## config.mk

```make
export PLATFORM = asap7
export DESIGN_NAME = sram_1r1w_param_ctrl
export DESIGN_NICKNAME = d
export VERILOG_FILES = /design/src/rtl/sram_1r1w_param_ctrl.sv
export SDC_FILE = /design/constraint.sdc
export NUM_CORES = 2
export LEC_CHECK = 0
export BUFFER_PORTS_ARGS = -buffer_cell BUFx2_ASAP7_75t_R
export CAP_MARGIN = 20
export CORE_MARGIN = 1.2
export CORE_UTILIZATION = 41
export CORNER = TC
export CTS_BUF_LIST = BUFx8_ASAP7_75t_R
export DETAILED_ROUTE_END_ITERATION = 12
export GPL_TIMING_DRIVEN = 0
export HOLD_SLACK_MARGIN = 5.0
export PLACE_DENSITY = 0.55
export SLEW_MARGIN = 5
export SYNTH_ARGS = -nofsm -noshare
export SYNTH_HDL_FRONTEND = slang
export SYNTH_SLANG_ARGS = --single-unit
```

## constraint.sdc

```tcl
# times in ps, capacitances in fF
create_clock -name clk0 -period 519 [get_ports clk0]
set_input_delay 25.95 -clock clk0 [delete_from_list [all_inputs] [get_ports clk0]]
set_output_delay 25.95 -clock clk0 [all_outputs]
set_load 1 [all_outputs]
```

## src/rtl/sram_1r1w_param_ctrl.sv

```systemverilog
// Parametrised single-clock 1R1W SRAM model with byte-lane write mask,
// selectable read latency and collision policy, and a post-reset clearing sweep.
module sram_1r1w_param_ctrl #(
  parameter int DATA_WIDTH   = 32,
  parameter int ADDR_WIDTH   = 6,
  parameter int READ_LAT     = 1,
  parameter bit BYPASS       = 1'b1,
  parameter bit CLEAR_ON_RST = 1'b1,
  localparam int NUM_WMASKS  = DATA_WIDTH / 8
) (
  input  logic                  clk0,
  input  logic                  rst0,
  input  logic                  csb0,
  input  logic [NUM_WMASKS-1:0] wmask0,
  input  logic [ADDR_WIDTH-1:0] addr0,
  input  logic [DATA_WIDTH-1:0] din0,
  input  logic                  csb1,
  input  logic [ADDR_WIDTH-1:0] addr1,
  output logic [DATA_WIDTH-1:0] dout1,
  output logic                  dout1_vld,
  output logic                  ready
);

  localparam int RAM_DEPTH = 1 << ADDR_WIDTH;
  localparam logic [0:0] ST_CLEAR = 1'b0;
  localparam logic [0:0] ST_READY = 1'b1;
  localparam logic [ADDR_WIDTH-1:0] LAST_ADDR = {ADDR_WIDTH{1'b1}};

  generate
    if ((DATA_WIDTH % 8) != 0 || (READ_LAT != 1 && READ_LAT != 2)) begin : g_bad_param
      $error("sram_1r1w_param_ctrl: DATA_WIDTH must be a multiple of 8 and READ_LAT 1 or 2");
    end
  endgenerate

  logic [DATA_WIDTH-1:0] mem_r [RAM_DEPTH];
  logic [0:0]            state_r;
  logic                  ready_r;
  logic [ADDR_WIDTH-1:0] clr_cnt_r;
  logic [DATA_WIDTH-1:0] dout_p1_r;
  logic                  vld_p1_r;
  logic                  wr_en_s;
  logic                  rd_en_s;
  logic                  collide_s;
  logic [DATA_WIDTH-1:0] wr_word_s;
  logic [DATA_WIDTH-1:0] rd_word_s;

  function automatic logic [DATA_WIDTH-1:0] lane_merge(
    input logic [DATA_WIDTH-1:0] old_word,
    input logic [DATA_WIDTH-1:0] new_word,
    input logic [NUM_WMASKS-1:0] mask
  );
    logic [DATA_WIDTH-1:0] w;
    for (int i = 0; i < NUM_WMASKS; i++) begin
      w[8*i +: 8] = mask[i] ? new_word[8*i +: 8] : old_word[8*i +: 8];
    end
    return w;
  endfunction

  // Ports are dead during reset and while the clear sweep runs.
  assign wr_en_s   = ready_r & ~csb0 & ~rst0;
  assign rd_en_s   = ready_r & ~csb1 & ~rst0;
  assign collide_s = wr_en_s & (addr0 == addr1);
  assign wr_word_s = lane_merge(mem_r[addr0], din0, wmask0);

  // Read data source: bypass the merged write word on a same-address collision.
  always_comb begin
    rd_word_s = mem_r[addr1];
    if (BYPASS && collide_s) begin
      rd_word_s = wr_word_s;
    end else begin
      rd_word_s = mem_r[addr1];
    end
  end

  // Control FSM: clear sweep after reset, then live ports until the next reset.
  always_ff @(posedge clk0) begin
    if (rst0) begin
      state_r   <= CLEAR_ON_RST ? ST_CLEAR : ST_READY;
      ready_r   <= 1'b0;
      clr_cnt_r <= {ADDR_WIDTH{1'b0}};
    end else begin
      case (state_r)
        ST_CLEAR: begin
          clr_cnt_r <= clr_cnt_r + ADDR_WIDTH'(1);
          if (clr_cnt_r == LAST_ADDR) begin
            state_r <= ST_READY;
            ready_r <= 1'b1;
          end
        end
        ST_READY: ready_r <= 1'b1;
        default: begin
          state_r <= ST_CLEAR;
          ready_r <= 1'b0;
        end
      endcase
    end
  end

  // Storage array: one word zeroed per cycle during the sweep, else masked writes.
  always_ff @(posedge clk0) begin
    if (!rst0 && state_r == ST_CLEAR) begin
      mem_r[clr_cnt_r] <= {DATA_WIDTH{1'b0}};
    end else if (wr_en_s) begin
      mem_r[addr0] <= wr_word_s;
    end
  end

  // First read stage: data holds between reads, strobe only on an accepted read.
  always_ff @(posedge clk0) begin
    if (rst0) begin
      dout_p1_r <= {DATA_WIDTH{1'b0}};
      vld_p1_r  <= 1'b0;
    end else begin
      vld_p1_r <= rd_en_s;
      if (rd_en_s) begin
        dout_p1_r <= rd_word_s;
      end
    end
  end

  generate
    if (READ_LAT == 2) begin : g_lat2
      logic [DATA_WIDTH-1:0] dout_p2_r;
      logic                  vld_p2_r;

      // Optional output pipeline stage.
      always_ff @(posedge clk0) begin
        if (rst0) begin
          dout_p2_r <= {DATA_WIDTH{1'b0}};
          vld_p2_r  <= 1'b0;
        end else begin
          vld_p2_r <= vld_p1_r;
          if (vld_p1_r) begin
            dout_p2_r <= dout_p1_r;
          end
        end
      end

      assign dout1     = dout_p2_r;
      assign dout1_vld = vld_p2_r;
    end else begin : g_lat1
      assign dout1     = dout_p1_r;
      assign dout1_vld = vld_p1_r;
    end
  endgenerate

  assign ready = ready_r;

endmodule

```

==> out/qor.txt <==
crit path DAT = 708 ps
overflow left after global routing = 0
Fin Hold WS = 19.54 ps
worst min path class = primary input to flip-flop
YS warnings = 1
Clk Latency, worst-skew pair = 155 ps
share of layout cells above drive strength 1 = 33.91%
ant diodes = 0
Tcrit/Tclk final = 111.4%
CTS Buffer Depth = 4
# port buffers = 77
LEAKAGE = 1774 nW
worst-path maximum fanout = 10
CORE AREA = 4252 µm²
sequential fraction of the synthesis area = 34.73%
syn avg cell area = 0.1254 µm²
worst slew pin tran = 293.7 ps
wire length per cell = 8.717 µm
Routed Antenna Nets = 0
HPWL Detailed = 96.06 mm
Yosys cell types = 44
asr flop ratio synth = 0%
global-route usage over all layers = 33.07%
initial DRC count = 7473
Reg clk slew, reported paths = 16 ps
max cap viols = 0
first-pass GRT wire length = 156.1 mm
Root Buffer = BUFx8
VDD IR max = 2.224 mV
DR pass1 iterations = 8
Layout area overhead = 6.054%
clk sinks = 2089
vias per cell = 12.55
Yosys reg bits = 2089
GPL Wtd Cong = 0.9055
ranking of synthesized cells by area = DFFHQNx1 (35%), OA211x2 (10%), OAI22x1 (9.3%)
outcome = complete, but fails checks
Inserted Clock Buffers = 277
failing checks = setup timing
die area = 4597 µm²
Startpoint Class = primary input
Synth area leader = DFFHQNx1
largest net degree at the start of global routing = 12
DRT Wirelength = 134.3 mm
setup ws final = -59.34 ps
Slew Limit Fails = 0
unrepaired setup endpoints after global routing = false
TritonCTS clock tree = built
Worst Setup End Kind = flip-flop
Synth Flop Type = DFFHQNx1
R2R cell count = 11
commonest cells in the netlist = DFFHQNx1 (2089), NAND2x1 (1712), AO21x1 (1672)
Initial Util = 41.25%
post-route minimum period = 578.3 ps
H-tree depth = 5
chip width = 67.80 µm
start-to-end type of the worst setup path = primary input to flip-flop
Final Net Count = 14532
final count of negative-setup-slack endpoints = 579
FMAX = 1.729 GHz
vias = 193328
post-synth top area share = 34.73%
top-count cell post-synth = DFFHQNx1
hold path cells = 9
Placed Area = 1781 µm²
skew final = 14.82 ps
Die Y = 67.80 µm
endpoints failing hold = 0
Rows = 241
drc violations = 0
Synth Instances = 13984
final core utilization = 43.75%
CP required = 649 ps
Cell Pwr Density = 6571 nW/µm²
Final Cell Area = 1860 µm²
number of I/O pins = 86
relative slew slack = 8.213%
vias in the first global route = 133204
Post-Syn Nets = 14036
synthesized area = 1754 µm²
==> kinds of logic (layout without fill, tap and decap cells) <==
kind of cell	after synthesis	count (layout)	share of synthesized area, %
AOI/OAI and AO/OA	5455	5455	35.60
xor gates and xnor gates	9	9	0.08230
buffers and inverters	2526	3220	10.00
DFF	2089	2089	34.73
and+or+nand+nor	3905	3905	19.59
==> final cells by class <==
| cell class | count | area (µm²) |
|---|---|---|
| Sequential cell | 2089 | 609.2 |
| Multi-Input combinational cell | 9369 | 969.5 |
| Clock buffer | 351 | 61.41 |
| Clock inverter | 126 | 7.290 |
| Tap cell | 725 | 21.14 |
| Timing Repair Buffer | 217 | 15.92 |
| Fill cell | 22740 | 2392 |
| Inverter | 973 | 42.65 |
| Buffer | 1553 | 133.0 |
==> critical path, cell delays in order <==
cell and delay [ps]:
BUFx2 40, BUFx2 77, BUFx2 104, BUFx2 94, OA211x2 67, OR5x1 47
OAI21x1 23, BUFx2 26, BUFx6f 27, BUFx4f 38, OAI22x1 23
==> worst paths after layout <==
kind | start | end | slack [ps]
worst max-delay path | addr0[3] | mem_r[32][12] | -59
worst min-delay path | din0[13] | mem_r[7][13] | 20
worst max register to register | state_r | mem_r[29][12] | -22
worst min register to register | mem_r[50][4] | mem_r[50][4] | 52
==> power breakdown <==
part / internal [mW] / switching (mW)
logic: 0.860 / 1.77
clock network: 2.34 / 2.04
registers: 5.05 / 0.168
total: 8.25 / 3.97
==> routing by layer <==
metal,up-vias,track usage [%],wire [µm]
M7,-,1.038,611
M2,100327,52.04,30770
M6,234,4.069,3679
M5,2270,27.88,19790
M3,29863,52.95,49040
M1,49966,-,-
M4,10668,31.82,30380
==> metrics by stage <==
| stage | cells | total power [mW] | setup slack, ps | TNS [ps] |
|---|---|---|---|---|
| finish | 15403 | 12.22 | -59.34 | -8085 |
| global route | 15403 | 12.06 | 3.438 | 0 |
| CTS | 15403 | 11.81 | 0.3660 | 0 |
| detailed placement | 14786 | 7.703 | -109.5 | -117504 |
| global placement | 14786 | 7.705 | -113.0 | -119004 |
| floorplan | 13984 | 6.828 | 124.7 | 0 |
==> layout by cell type (no fill, tap or decap), types with 23 or more instances in the layout <==
master and count:
BUFx8 351, OAI21x1 106, OAI22x1 1117, OA21x2 658, AO33x2 31, INVx1 1048, OR2x2 131, OA211x2 1498
AOI21x1 66, OA33x2 35, NAND2x1 1712, BUFx3 381, BUFx4f 60, OA221x2 23, OR3x1 344, AO221x1 128
BUFx6f 85, AND2x2 400, AND3x1 103, BUFx2 1215, BUFx12f 29, OR4x1 52, AOI211x1 80, NOR2x1 1125
AO21x1 1668, DFFHQNx1 2089
==> registers in the layout, summed over array words and instances, names as in the netlist <==
name / cells
clr_cnt_r: 6
dout1: 32
dout1_vld: 1
mem_r: 2048
ready: 1
state_r: 1
==> timing repair <==
action                                  4_1_cts  5_1_grt
gates resized for setup                      11        9
setup buffers                                 7        0
endpoints found under the setup margin      180      176
hold endpoints to repair                   1238        0
pin swaps                                     7        0
hold buffers                                133        0
cloned                                        0        0
Note: power is estimated with default switching activity, not from simulation.
